[src/rtl/run_control_pkg.sv]
// Shared state encoding and counter widths for the processor run/step controller.
package run_control_pkg;

   typedef enum logic [2:0] {
      ST_HOLD   = 3'd0,
      ST_ARM    = 3'd1,
      ST_RUN    = 3'd2,
      ST_PAUSE  = 3'd3,
      ST_HALTED = 3'd4
   } state_t;

   localparam int COUNT_W    = 16;
   localparam int DB_CNT_W   = 16;
   localparam int HOLD_CNT_W = 8;

endpackage

[src/rtl/run_control_debounce.sv]
// Two-flop synchronizer followed by a stability debouncer for one raw switch or button.
module debounce
   import run_control_pkg::*;
#(
   parameter int DEBOUNCE_CYCLES = 4
) (
   input  logic clk,
   input  logic reset_n,
   input  logic i_raw,
   output logic o_level
);

   localparam logic [DB_CNT_W-1:0] LP_LAST = DB_CNT_W'(DEBOUNCE_CYCLES - 1);

   logic                r_sync1;
   logic                r_sync2;
   logic                r_level;
   logic [DB_CNT_W-1:0] r_diffCnt;

   // r_diffCnt counts consecutive cycles the synchronized input disagrees with r_level
   always_ff @(posedge clk or negedge reset_n) begin
      if (!reset_n) begin
         r_sync1   <= 1'b0;
         r_sync2   <= 1'b0;
         r_level   <= 1'b0;
         r_diffCnt <= '0;
      end else begin
         r_sync1 <= i_raw;
         r_sync2 <= r_sync1;
         if (r_sync2 == r_level) begin
            r_diffCnt <= '0;
         end else if (r_diffCnt == LP_LAST) begin
            r_level   <= r_sync2;
            r_diffCnt <= '0;
         end else begin
            r_diffCnt <= r_diffCnt + DB_CNT_W'(1);
         end
      end
   end

   assign o_level = r_level;

endmodule

[src/rtl/run_control.sv]
// Processor run controller: debounced start/mode/step switches drive a reset/run/single-step FSM.
module run_control
   import run_control_pkg::*;
#(
   parameter int DEBOUNCE_CYCLES = 4,
   parameter int HOLD_CYCLES     = 3
) (
   input  logic                clk,
   input  logic                reset_n,
   input  logic                start_sw,
   input  logic                mode_sw,
   input  logic                step_btn,
   input  logic                halt_req,
   output logic                cpu_reset,
   output logic                cpu_en,
   output logic [2:0]          state,
   output logic [COUNT_W-1:0]  instr_count
);

   logic                  w_start;
   logic                  w_mode;
   logic                  w_step;
   logic                  w_stepPulse;
   logic                  r_stepPrev;
   state_t                r_state;
   logic [HOLD_CNT_W-1:0] r_holdCnt;
   logic                  r_cpuReset;
   logic                  r_cpuEn;
   logic [COUNT_W-1:0]    r_instrCount;

   debounce #(.DEBOUNCE_CYCLES(DEBOUNCE_CYCLES)) u_startDb (
      .clk     (clk),
      .reset_n (reset_n),
      .i_raw   (start_sw),
      .o_level (w_start)
   );

   debounce #(.DEBOUNCE_CYCLES(DEBOUNCE_CYCLES)) u_modeDb (
      .clk     (clk),
      .reset_n (reset_n),
      .i_raw   (mode_sw),
      .o_level (w_mode)
   );

   debounce #(.DEBOUNCE_CYCLES(DEBOUNCE_CYCLES)) u_stepDb (
      .clk     (clk),
      .reset_n (reset_n),
      .i_raw   (step_btn),
      .o_level (w_step)
   );

   always_ff @(posedge clk or negedge reset_n) begin
      if (!reset_n) begin
         r_stepPrev <= 1'b0;
      end else begin
         r_stepPrev <= w_step;
      end
   end

   assign w_stepPulse = w_step & ~r_stepPrev;

   // Outputs are registered alongside the state so they describe the cycle being entered
   always_ff @(posedge clk or negedge reset_n) begin
      if (!reset_n) begin
         r_state    <= ST_HOLD;
         r_holdCnt  <= '0;
         r_cpuReset <= 1'b1;
         r_cpuEn    <= 1'b0;
      end else if (!w_start) begin
         r_state    <= ST_HOLD;
         r_cpuReset <= 1'b1;
         r_cpuEn    <= 1'b0;
      end else begin
         r_cpuEn <= 1'b0;
         case (r_state)
            ST_HOLD: begin
               r_state    <= ST_ARM;
               r_holdCnt  <= HOLD_CNT_W'(HOLD_CYCLES);
               r_cpuReset <= 1'b1;
            end
            ST_ARM: begin
               if (r_holdCnt == HOLD_CNT_W'(1)) begin
                  r_state    <= w_mode ? ST_PAUSE : ST_RUN;
                  r_cpuReset <= 1'b0;
                  r_cpuEn    <= ~w_mode;
               end else begin
                  r_holdCnt <= r_holdCnt - HOLD_CNT_W'(1);
               end
            end
            ST_RUN: begin
               if (halt_req) begin
                  r_state <= ST_HALTED;
               end else if (w_mode) begin
                  r_state <= ST_PAUSE;
               end else begin
                  r_cpuEn <= 1'b1;
               end
            end
            ST_PAUSE: begin
               // A halt only counts when it comes back from the single stepped instruction
               if (r_cpuEn && halt_req) begin
                  r_state <= ST_HALTED;
               end else if (!w_mode) begin
                  r_state <= ST_RUN;
                  r_cpuEn <= 1'b1;
               end else begin
                  r_cpuEn <= w_stepPulse;
               end
            end
            ST_HALTED: begin
               r_state <= ST_HALTED;
            end
            default: begin
               r_state    <= ST_HOLD;
               r_cpuReset <= 1'b1;
            end
         endcase
      end
   end

   always_ff @(posedge clk or negedge reset_n) begin
      if (!reset_n) begin
         r_instrCount <= '0;
      end else if (r_cpuReset) begin
         r_instrCount <= '0;
      end else if (r_cpuEn) begin
         r_instrCount <= r_instrCount + COUNT_W'(1);
      end
   end

   assign cpu_reset   = r_cpuReset;
   assign cpu_en      = r_cpuEn;
   assign state       = r_state;
   assign instr_count = r_instrCount;

endmodule

[config.mk]
export PLATFORM = ihp-sg13g2
export DESIGN_NAME = run_control
export DESIGN_NICKNAME = d
export VERILOG_FILES = /design/src/rtl/run_control_pkg.sv /design/src/rtl/run_control_debounce.sv /design/src/rtl/run_control.sv
export SDC_FILE = /design/constraint.sdc
export NUM_CORES = 1
export LEC_CHECK = 0
export BUFFER_PORTS_ARGS = -buffer_cell sg13g2_buf_2
export CAP_MARGIN = 0
export CORE_MARGIN = 17
export CORE_UTILIZATION = 30
export DETAILED_ROUTE_END_ITERATION = 16
export GPL_TIMING_DRIVEN = 0
export SLEW_MARGIN = 40
export SYNTH_ARGS = -nofsm -noshare
export SYNTH_HDL_FRONTEND = slang
export SYNTH_SLANG_ARGS = --single-unit
[constraint.sdc]
create_clock -name clk -period 1.5 [get_ports clk]
set_input_delay 0 -clock clk [delete_from_list [all_inputs] [get_ports clk]]
set_output_delay 0 -clock clk [all_outputs]
set_load 0.02 [all_outputs]
-- Word-level counts from Yosys, hierarchy flattened
Cells that the tools add are included.
- reductions and logical operators: 11
- equal/unequal tests: 16
- mux-type cells: 28
- bitwise gates (word level): 6
- add/sub/neg operators: 5
- operators with widths (kind ; number):
    two-way mux 16 bit ; 8
    adder 16 x 1 -> 16 bit, second input constant ; 4
    equality test 16 x 2 -> 1 bit, second input constant ; 3
    two-way mux 3 bit ; 6
    one-hot mux 8 bit (2 select lines) ; 1
    one-hot mux 3 bit (5 select lines) ; 1
    two-way mux 1 bit ; 9
    equality test 8 x 1 -> 1 bit, second input constant ; 1
    two-way mux 8 bit ; 1
    AND reduction 2 bit ; 4
    subtractor 8 x 1 -> 8 bit, second input constant ; 1
    equality test 3 x 2 -> 1 bit, second input constant ; 2
    AND reduction 3 bit ; 2
    NOT 1 bit ; 5
    != test 2 bit, second input constant ; 2
    != test 4 x 3 -> 1 bit, second input constant ; 1
    != test 4 bit, second input constant ; 1
    nonzero test 2 bit ; 2
    equality test 1 bit ; 3
    equality test 3 x 1 -> 1 bit, second input constant ; 1
    equality test 3 bit, second input constant ; 1
    logical NOT 3 bit ; 1
    != test 3 bit, second input constant ; 1
    one-hot mux 1 bit (3 select lines) ; 1
    4 further kinds ; 4
- output and inout port bits: 21
- logic and storage cells: 84
- bits of input ports: 6
- bits in registers: 87

-- Depth between registers and ports, before layout
Gate-level depths: netlist of run 1.
- depth after elaboration: 6
- depth in mapped cells: 6
- depth with buffers taken out: 4

-- By module
From an unflattened synthesis of run 1, not the netlist that was laid out.
- cells, all modules: 432
- area, all modules: 7818.2 um^2
- modules (own cells, without submodules) (module ; area each (um^2) ; times used ; seq. area each (um^2) ; cells each):
    debounce ; 1623.9 ; 3 ; 930.8 ; 84
    run_control ; 2946.5 ; 1 ; 1469.7 ; 180

-- Worst setup path before layout of run 1
Ideal clock, no wire load.
- path kind: register to register
- start: register r_instrCount[1] (netlist: instr_count[1])
- end: register r_instrCount[15] (netlist: instr_count[15])
- setup slack: 0.363 ns
- setup time: 0.122 ns
- data required time: 1.378 ns
- path buffers: 1
- period minus slack after synthesis: 1.137 ns
- arrival time: 1.015 ns
- stages on the path, launching flop included: 6
- cell sequence: dfrbpq_1 -> nand3_1 -> or4_1 -> buf_1 -> nor4_1 -> mux2_1
- word-level cells in the longest chain between the ends: 3
- ends and longest elaborated chain (element ; RTL line ; text):
    start, declared ; run_control.sv:29 ; logic [COUNT_W-1:0] r_instrCount;
    start signal, assigned ; run_control.sv:127 ; r_instrCount <= r_instrCount + COUNT_W'(1);
    adder 16 x 1 -> 16 bit ; run_control.sv:127 ;
    two-way mux 16 bit ; run_control.sv:126 ; end else if (r_cpuEn) begin
    two-way mux 16 bit ; run_control.sv:124 ; end else if (r_cpuReset) begin
No other way between the ends. The select of a mux whose other input is x is not followed.
A chain may end at the register's enable or synchronous reset.

-- Worst setup path after layout of run 1
- start: register r_instrCount[0] (netlist: instr_count[0])
- end: register r_instrCount[10] (netlist: instr_count[10])
The elaborated chain is that of the path after synthesis.

==> results of run 1 <==
==> power groups by stage <==
| stage | Clock (W) | Sequential (W) | Combinational [W] |
|---|---|---|---|
| 2_1_floorplan | 0 | 0.00368 | 0.000495 |
| 3_3_place_gp | 0 | 0.00372 | 0.000656 |
| 3_5_place_dp | 0 | 0.00372 | 0.000725 |
| 4_1_cts | 0.00239 | 0.00370 | 0.000738 |
| 5_1_grt | 0.00249 | 0.00373 | 0.000830 |
| 6_report | 0.00235 | 0.00370 | 0.000734 |
==> sequential cells by signal, indices dropped and copies added (netlist names) <==
register	flops
cpu_en	1
cpu_reset	1
instr_count	16
r_holdCnt	8
r_stepPrev	1
state	3
u_modeDb.o_level	1
u_modeDb.r_diffCnt	16
u_modeDb.r_sync1	1
u_modeDb.r_sync2	1
u_startDb.o_level	1
u_startDb.r_diffCnt	16
u_startDb.r_sync1	1
u_startDb.r_sync2	1
u_stepDb.o_level	1
u_stepDb.r_diffCnt	16
u_stepDb.r_sync1	1
u_stepDb.r_sync2	1
==> layer usage <==
metal	wire length, um	track usage [%]	up-vias
Metal2	6710	12.5	1495
Metal4	283	0	0
Metal5	0	0	-
Metal3	5260	7.44	56
Metal1	-	-	1646
==> timing repair <==
item | in CTS | in global routing
setup buffers | 0 | 0
hold endpoints to repair | 4 | 0
hold buffers | 4 | 0
==> kinds of logic (layout without fill, tap and decap cells) <==
group                  Yosys count  in the layout  synth area share (%)
XOR/XNOR                        60             60                  11.6
multiplexers                     7              7                  1.69
flip-flops                      87             87                  56.7
buffers and inverters           30            113                  2.46
AO/OA/AOI/OAI                   22             22                  2.77
AND/OR/NAND/NOR                206            206                  24.8
==> cells in the final DEF (no fill, tap or decap), drive strengths merged <==
master and count:
a21o 1, a21oi 9, a22oi 3, and2 3, and4 8, buf 82
dfrbpq 87, dlygate4sd3 4, inv 27, mux2 7, nand2 22, nand2b 3
nand3 18, nand4 12, nor2 71, nor2b 4, nor3 24, nor4 27
o21ai 9, or2 4, or3 8, or4 2, xnor2 45, xor2 15
==> per-stage QoR <==
stage	cells	setup WS [ps]	hold WS, ps
2_1_floorplan	412	363	32.2
3_3_place_gp	438	152	92.7
3_5_place_dp	465	178	91.2
4_1_cts	495	150	51.6
5_1_grt	495	2.96	65.3
6_report	495	160	45.8
==> area by class of cell <==
class	count	area (um2)	share of cell area, %
plain buffers	12	87.1	0.988
clock buffers	17	749	8.50
clock inverters	9	49.0	0.556
inverters	18	98.0	1.11
multi-input cells	295	3070	34.8
flip-flops and latches	87	4260	48.4
repair buffers	57	497	5.64
==> worst max path at each step <==
stage                               start                endpoint
detailed placement         instr_count[0]         instr_count[10]
global placement                  reset_n          instr_count[9]
CTS                        instr_count[0]         instr_count[10]
finish                     instr_count[0]         instr_count[10]
floorplan                  instr_count[1]         instr_count[15]
global route        u_stepDb.r_diffCnt[0]  u_stepDb.r_diffCnt[15]
==> flow_summary.yaml, run 1 <==
pwr:
  pwr-share-clk_pct: 34.7
  pwr-share-seq_pct: 54.5
  vdd_drop_max_v: 0.00604
  sw_frac_of_total_pct: 20.2
  p_int_w: 0.00542
  p_switching_w: 0.00137
  power.density_nw_per_um2: 770
  combinationalPowerShare_pct: 10.8
  power_leakage_nw: 1020
  power_w: 0.00679
finish:
  design_area_um2: 8810
  antenna_cells: 0
  fillCellCount: 1538
  final_util_pct: 36.0
  area.growth.synth_to_final_pct: 17.2
  finalNetCount: 494
  drive_gt1_share_pct: 8.89
clock_tree:
  cts_max_level: 4
  cts_resized: 0
  cts.root.buffer_cell: "buf_8"
  cts_made_buffers: 17
  cts.clk_slew.worst_paths_ps: 30
  cts_tree: "built"
  clk_path_buf_depth: 2
  clock_latency_ps: 300
  cts.sinks: 87
status:
  status: "finished with violations"
  failed_checks: "fanout limit"
global_routing:
  grt_pass1_wl_um: 20800
  grt_overflow: 0
  grt_usage_pct: 4.86
  grt_max_degree: 17
  first_global_vias: 3319
  antenna_found_initial: 0
logic_synthesis:
  ys.warnings.count: 1
  yosys-top-cells-count: "87 x dfrbpq_1, 71 x nor2_1, 45 x xnor2_1, 26 x nor4_1, 24 x nor3_1"
  ys_top_cells_by_area: "dfrbpq_1 57%, xnor2_1 8.7%, nor2_1 6.9%"
  syn_nets: 418
  synth_largest_area_cell: "dfrbpq_1"
  yosysMostFrequentCell: "dfrbpq_1"
  syn_area_per_cell_um2: 18.2
  synth.distinct_cells: 24
  synth_cells: 412
  ys_ff_latch: 87
  synth_area_um2: 7520
  synth_top_area_share_pct: 56.7
  yosysSeqAreaShare_pct: 56.7
  ys.flop_type: "dfrbpq_1"
placed_design:
  place_area_um2: 7950
  portBuffers: 26
  gp_congestion: 0.457
  hpwl_um: 9080
timing:
  fmax_ghz: 0.746
  skew_ps: 13.4
  drv_fanout: 1
  max_slew_margin_pct: 85.4
  fin_tns_setup_ps: 0
  maxSlewViolCount: 0
  fin_crit_ps: 1340
  setup_viol: 0
  finalHoldViolCount: 0
  post-route-period-util_pct: 89.3
  rsz0062_at_grt: "false"
  worstMarginPinSlew_ps: 366
floorplanning:
  fp.dieW_um: 192
  die_h_um: 192
  start_util_pct: 30.7
  row_count: 41
  die-area_um2: 37000
  ios: 27
  taps: 0
  coreArea_um2: 24500
worst_setup_path:
  regToRegEndpoint: "instr_count[10]"
  rr_startpoint: "instr_count[0]"
  critPathCaptureType: "register"
  path_depth: 7
  cpPeakStageDelay_ps: 250
  crit_arrival_ps: 1520
  crit_top_cell: "buf_1"
  worstPathMaxFanout: 8
  path_delay_family: "buffers and inverters"
  reg2reg_slack_ps: 160
  reg2reg_depth: 7
  worst_ep_required_time_ps: 1680
  path_cells: "nand3_1 -> or4_1 -> buf_1 -> buf_1 -> buf_1 -> o21ai_1 -> a21oi_1"
  path_buf_inv: 3
  worst-setup-path-type: "register to register"
  cp_slowest_cell: "dfrbpq_1"
  cp-start-kind: "register"
routing:
  ant_nets: 0
  dr.pass1.iters: 4
  drc: 0
  wl_per_cell_um: 24.8
  vias_per_cell: 6.46
  drt_wl_total_um: 12300
  drt_iter0_drc: 168
  vias: 3197
worst_hold_path:
  min_path_type: "primary input to async pin"
job:
  maxCapViolCount: 0
Note: power is estimated with default switching activity, not from simulation.
==> run 2, diff against run 1 <==
--- a/config.mk
+++ b/config.mk
@@ -11,5 +11,5 @@
 export CORE_UTILIZATION = 30
 export DETAILED_ROUTE_END_ITERATION = 16
-export GPL_TIMING_DRIVEN = 0
+export GPL_TIMING_DRIVEN = 1
 export SLEW_MARGIN = 40
 export SYNTH_ARGS = -nofsm -noshare
==> constraint.sdc (replaced) <==
create_clock -name clk -period 1.5 [get_ports clk]
set_input_delay 0.3 -clock clk [delete_from_list [all_inputs] [get_ports clk]]
set_output_delay 0.3 -clock clk [all_outputs]
set_load 0.02 [all_outputs]
==> run 2 against run 1 <==
Compared with the run above:
- first-iteration DRC count up 13%
- power fell by 0.57%
- maximum frequency increased by 11%
- the run still ends with fanout limit unresolved
- final cell count down 2.2%
- core utilization is 0.39 points lower
- via count down 4.8%
- combinational power shrank 4.6%
- die area is the same
- sequential share of layout area is 0.53 points higher
- sequential cell count did not move
- largest power group unchanged
- count of clock-buffer cells in the layout is the same
==> flow_summary.yaml, run 2 (synthesis gave the netlist of run 1 again) <==
timing:
  fmax_ghz: 0.830
  setup_viol: 0
  drv_fanout: 1
  max_slew_margin_pct: 85.5
  maxSlewViolCount: 0
  fin_tns_setup_ps: 0
  skew_ps: 10.8
  rsz0062_at_grt: "false"
  worstMarginPinSlew_ps: 363
  finalHoldViolCount: 0
  fin_crit_ps: 1200
  post-route-period-util_pct: 80.3
  whs_ps: 95.3
floorplanning:
  row_count: 41
  taps: 0
  fp.dieW_um: 192
  die_h_um: 192
  die-area_um2: 37000
  ios: 27
  coreArea_um2: 24500
  start_util_pct: 30.7
worst_setup_path:
  worstPathMaxFanout: 7
  regToRegEndpoint: "u_startDb.r_diffCnt[9]"
  reg2reg_slack_ps: 300
  critPathCaptureType: "register"
  cp-start-kind: "register"
  path_buf_inv: 1
  rr_startpoint: "u_startDb.r_diffCnt[0]"
  worst-setup-path-type: "register to register"
  path_delay_family: "simple AND/OR/NAND/NOR gates"
  reg2reg_depth: 5
  crit_arrival_ps: 1380
  cpPeakStageDelay_ps: 350
  path_depth: 5
  cp_slowest_cell: "nand4_1"
  path_cells: "nand4_1 -> buf_1 -> nor3_1 -> xnor2_1 -> nor2_1"
  worst_ep_required_time_ps: 1680
clock_tree:
  cts_hold_buf: 0
  clock_latency_ps: 300
  cts_max_level: 4
  postCtsSetupRepairBufs: 0
  cts_resized: 0
  cts_made_buffers: 17
  clk_path_buf_depth: 2
  cts.root.buffer_cell: "buf_8"
  cts.clk_slew.worst_paths_ps: 30
  cts_tree: "built"
  cts.sinks: 87
finish:
  final_cell_mix: "87 x dfrbpq_1, 71 x nor2_1, 45 x xnor2_1"
  drive_gt1_share_pct: 9.71
  layout_commonest_cell: "dfrbpq_1"
  antenna_cells: 0
  finalNetCount: 483
  area.growth.synth_to_final_pct: 16.0
  fillCellCount: 1525
status:
  failed_checks: "fanout limit"
  status: "finished with violations"
worst_hold_path:
  hold-path-endpoint: "u_stepDb.r_sync1"
  hold-path-cell-count: 1
  holdCritStartpoint: "step_btn"
  min_path_type: "primary input to register"
routing:
  drt_wl_total_um: 11400
  vias: 3043
  vias_per_cell: 6.29
  dr.pass1.iters: 4
  ant_nets: 0
  drc: 0
  drt_iter0_drc: 189
  wl_per_cell_um: 23.5
pwr:
  power_leakage_nw: 1030
  power.density_nw_per_um2: 774
  vdd_drop_max_v: 0.0238
global_routing:
  grt_overflow: 0
  use_metal4_pct: 0.0361
  antenna_found_initial: 0
  first_global_vias: 3139
  grt_pass1_wl_um: 19200
  metal2_usage_pct: 10.9
  grt_usage_pct: 4.42
  grt_max_degree: 17
  grt.busiest_layer: "Metal2"
  metal3_usage_pct: 7.08
placed_design:
  hpwl_um: 8360
  portBuffers: 26
  gp_congestion: 0.455
job:
  maxCapViolCount: 0
run 2: cell count changes in the layout (fill, tap and decap cells not counted), sizes merged:
cell	delta
buf	-7
dlygate4sd3	-4
run 2: stage by stage:
stage / area [um2] / setup slack (ps) / power [W] / utilization (%) / instances
finish: 8720 / 296 / 0.00675 / 35.6 / 484
global route: 8720 / 176 / 0.00699 / 35.6 / 484
CTS: 8720 / 300 / 0.00680 / 35.6 / 484
detailed placement: 7920 / 309 / 0.00443 / 32.4 / 458
global placement: 7920 / 378 / 0.00439 / 32.4 / 458
floorplan: 7520 / 363 / 0.00418 / - / 412
run 2: worst reg2reg max path, stage by stage, from the launching register on:
cell and delay [ps]:
dfrbpq_1 250, nand4_1 350, buf_1 170, nor3_1 170, xnor2_1 130, nor2_1 40
run 2: worst max-delay path by stage:
stage                                start                 endpoint  slack (ps)
global placement            instr_count[1]          instr_count[10]         380
floorplan                   instr_count[1]          instr_count[15]         360
global route        u_startDb.r_diffCnt[2]  u_startDb.r_diffCnt[15]         180
CTS                 u_startDb.r_diffCnt[2]  u_startDb.r_diffCnt[15]         300
detailed placement  u_startDb.r_diffCnt[0]  u_startDb.r_diffCnt[15]         310
finish              u_startDb.r_diffCnt[0]   u_startDb.r_diffCnt[9]         300
run 2: layout make-up:
type,instances,area [um2],share of cell area (%)
Clock buffer,17,749,8.60
Timing Repair Buffer,58,488,5.60
Multi-Input combinational cell,295,3070,35.2
Sequential cell,87,4260,48.9
Inverter,18,98.0,1.12
Clock inverter,9,49.0,0.562
run 2: routing by layer:
layer | vias up | wire, um
Metal5 | - | 0
Metal4 | 0 | 124
Metal3 | 35 | 5110
Metal2 | 1384 | 6140
Metal1 | 1624 | -
run 2: power breakdown:
part	internal [W]	total (W)	switching, W
Sequential	0.00350	0.00370	0.000198
Clock	0.00161	0.00235	0.000737
Combinational	0.000289	0.000700	0.000411
Total	0.00540	0.00675	0.00135
==> run 3, diff against run 2 <==
Clock period 1.5 ns to 1.25 ns, I/O delays scaled along.
==> run 3 against run 2 <==
Compared with the run above:
- the flow still finishes with violations (fanout limit)
- final area increased by 1.1%
- clock power increased by 19%
- register-to-register slack got worse by 230 ps
- count of clock-buffer cells in the layout unchanged
- worst setup slack got worse by 230 ps
- core utilization increased by 0.39 points
- sequential share of layout area decreased by 0.52 points
- first-iteration DRC count decreased by 11%
==> flow_summary.yaml, run 3 (synthesis gave the netlist of run 1 again) <==
worst_setup_path:
  cp-start-kind: "register"
  worst_ep_required_time_ps: 1420
  worst-setup-path-type: "register to register"
  critPathCaptureType: "register"
  crit_arrival_ps: 1350
  worstPathMaxFanout: 8
timing:
  finalHoldViolCount: 0
  drv_fanout: 1
  max_slew_margin_pct: 88.8
  whs_ps: 46.3
  fmax_ghz: 0.847
  worstMarginPinSlew_ps: 282
  skew_ps: 4.01
  fin_crit_ps: 1180
  fin_tns_setup_ps: 0
  rsz0062_at_grt: "false"
  post-route-period-util_pct: 94.4
  maxSlewViolCount: 0
  setup_viol: 0
floorplanning:
  fp.dieW_um: 192
  die-area_um2: 37000
  coreArea_um2: 24500
  ios: 27
  row_count: 41
  start_util_pct: 30.7
  die_h_um: 192
  taps: 0
job:
  maxCapViolCount: 0
pwr:
  vdd_drop_max_v: 0.0110
  power_leakage_nw: 1030
  power.density_nw_per_um2: 915
  power_w: 0.00807
routing:
  drc: 0
  vias_per_cell: 6.11
  vias: 3016
  wl_per_cell_um: 22.3
  drt_wl_total_um: 11000
  ant_nets: 0
  dr.pass1.iters: 4
  drt_iter0_drc: 169
clock_tree:
  clock_latency_ps: 290
  cts_max_level: 4
  cts.sinks: 87
  postCtsSetupRepairBufs: 0
  cts_resized: 0
  cts.clk_slew.worst_paths_ps: 30
  cts.root.buffer_cell: "buf_8"
  cts_tree: "built"
  clk_path_buf_depth: 2
  cts_made_buffers: 17
  cts_hold_buf: 0
global_routing:
  first_global_vias: 3099
  grt_max_degree: 17
  grt_pass1_wl_um: 19100
  grt_overflow: 0
  antenna_found_initial: 0
  grt_usage_pct: 4.38
finish:
  area.growth.synth_to_final_pct: 17.2
  fillCellCount: 1521
  instances_no_fill: 494
  finalNetCount: 493
  design_area_um2: 8810
  final_cell_mix: "87 x dfrbpq_1, 71 x nor2_1, 45 x xnor2_1"
  antenna_cells: 0
  drive_gt1_share_pct: 10.3
  layout_commonest_cell: "dfrbpq_1"
placed_design:
  gp_congestion: 0.461
  portBuffers: 26
  hpwl_um: 8050
  place_inst: 468
  place_area_um2: 8010
status:
  status: "finished with violations"
  failed_checks: "fanout limit"
worst_hold_path:
  min_path_type: "primary input to register"
run 3: cell types whose count changed in the layout (fill, tap and decap cells not counted), sizes merged:
cell,change
buf,+10
run 3: through the flow:
| stage | setup WS [ps] | utilization (%) |
|---|---|---|
| floorplan | 113 | - |
| global placement | 141 | 32.7 |
| detailed placement | 122 | 32.7 |
| CTS | 68.3 | 36.0 |
| global route | 0.819 | 36.0 |
| finish | 70.1 | 36.0 |
run 3: worst paths after layout:
path                                   from                     end  slack, ps  depth (start not counted)
max reg2reg                  instr_count[4]         instr_count[10]         70                          6
max                          instr_count[4]         instr_count[10]         70                          6
min in group asynchronous           reset_n   u_stepDb.r_diffCnt[0]        170                          1
max in group asynchronous           reset_n  u_modeDb.r_diffCnt[14]        630                          3
min reg2reg                u_modeDb.r_sync1        u_modeDb.r_sync2        190                          0
min                                start_sw       u_startDb.r_sync1         50                          1
run 3: where the power goes:
group	switching [W]	total [W]	internal, W
clock network	0.000858	0.00279	0.00193
logic	0.000495	0.000851	0.000356
registers	0.000222	0.00442	0.00420
run 3: final cells by class:
type	count	area [um2]	share of cell area (%)
clock buffers	17	749	8.50
clock inverters	9	49.0	0.556
inverters	18	98.0	1.11
multi-input cells	295	3070	34.9
flip-flops and latches	87	4260	48.4
repair buffers	68	582	6.61
run 3: worst max-delay path: stages (launching register included):
cell	delay, ps
dfrbpq_1	200
nand2_1	100
or4_1	300
buf_2	150
buf_1	100
o21ai_1	120
a21oi_1	80
run 3: layer usage:
layer   GRT usage (%)  routed length [um]
Metal5              0                   4
Metal4              0                  60
Metal3           7.00                4940
Metal2           10.9                6030
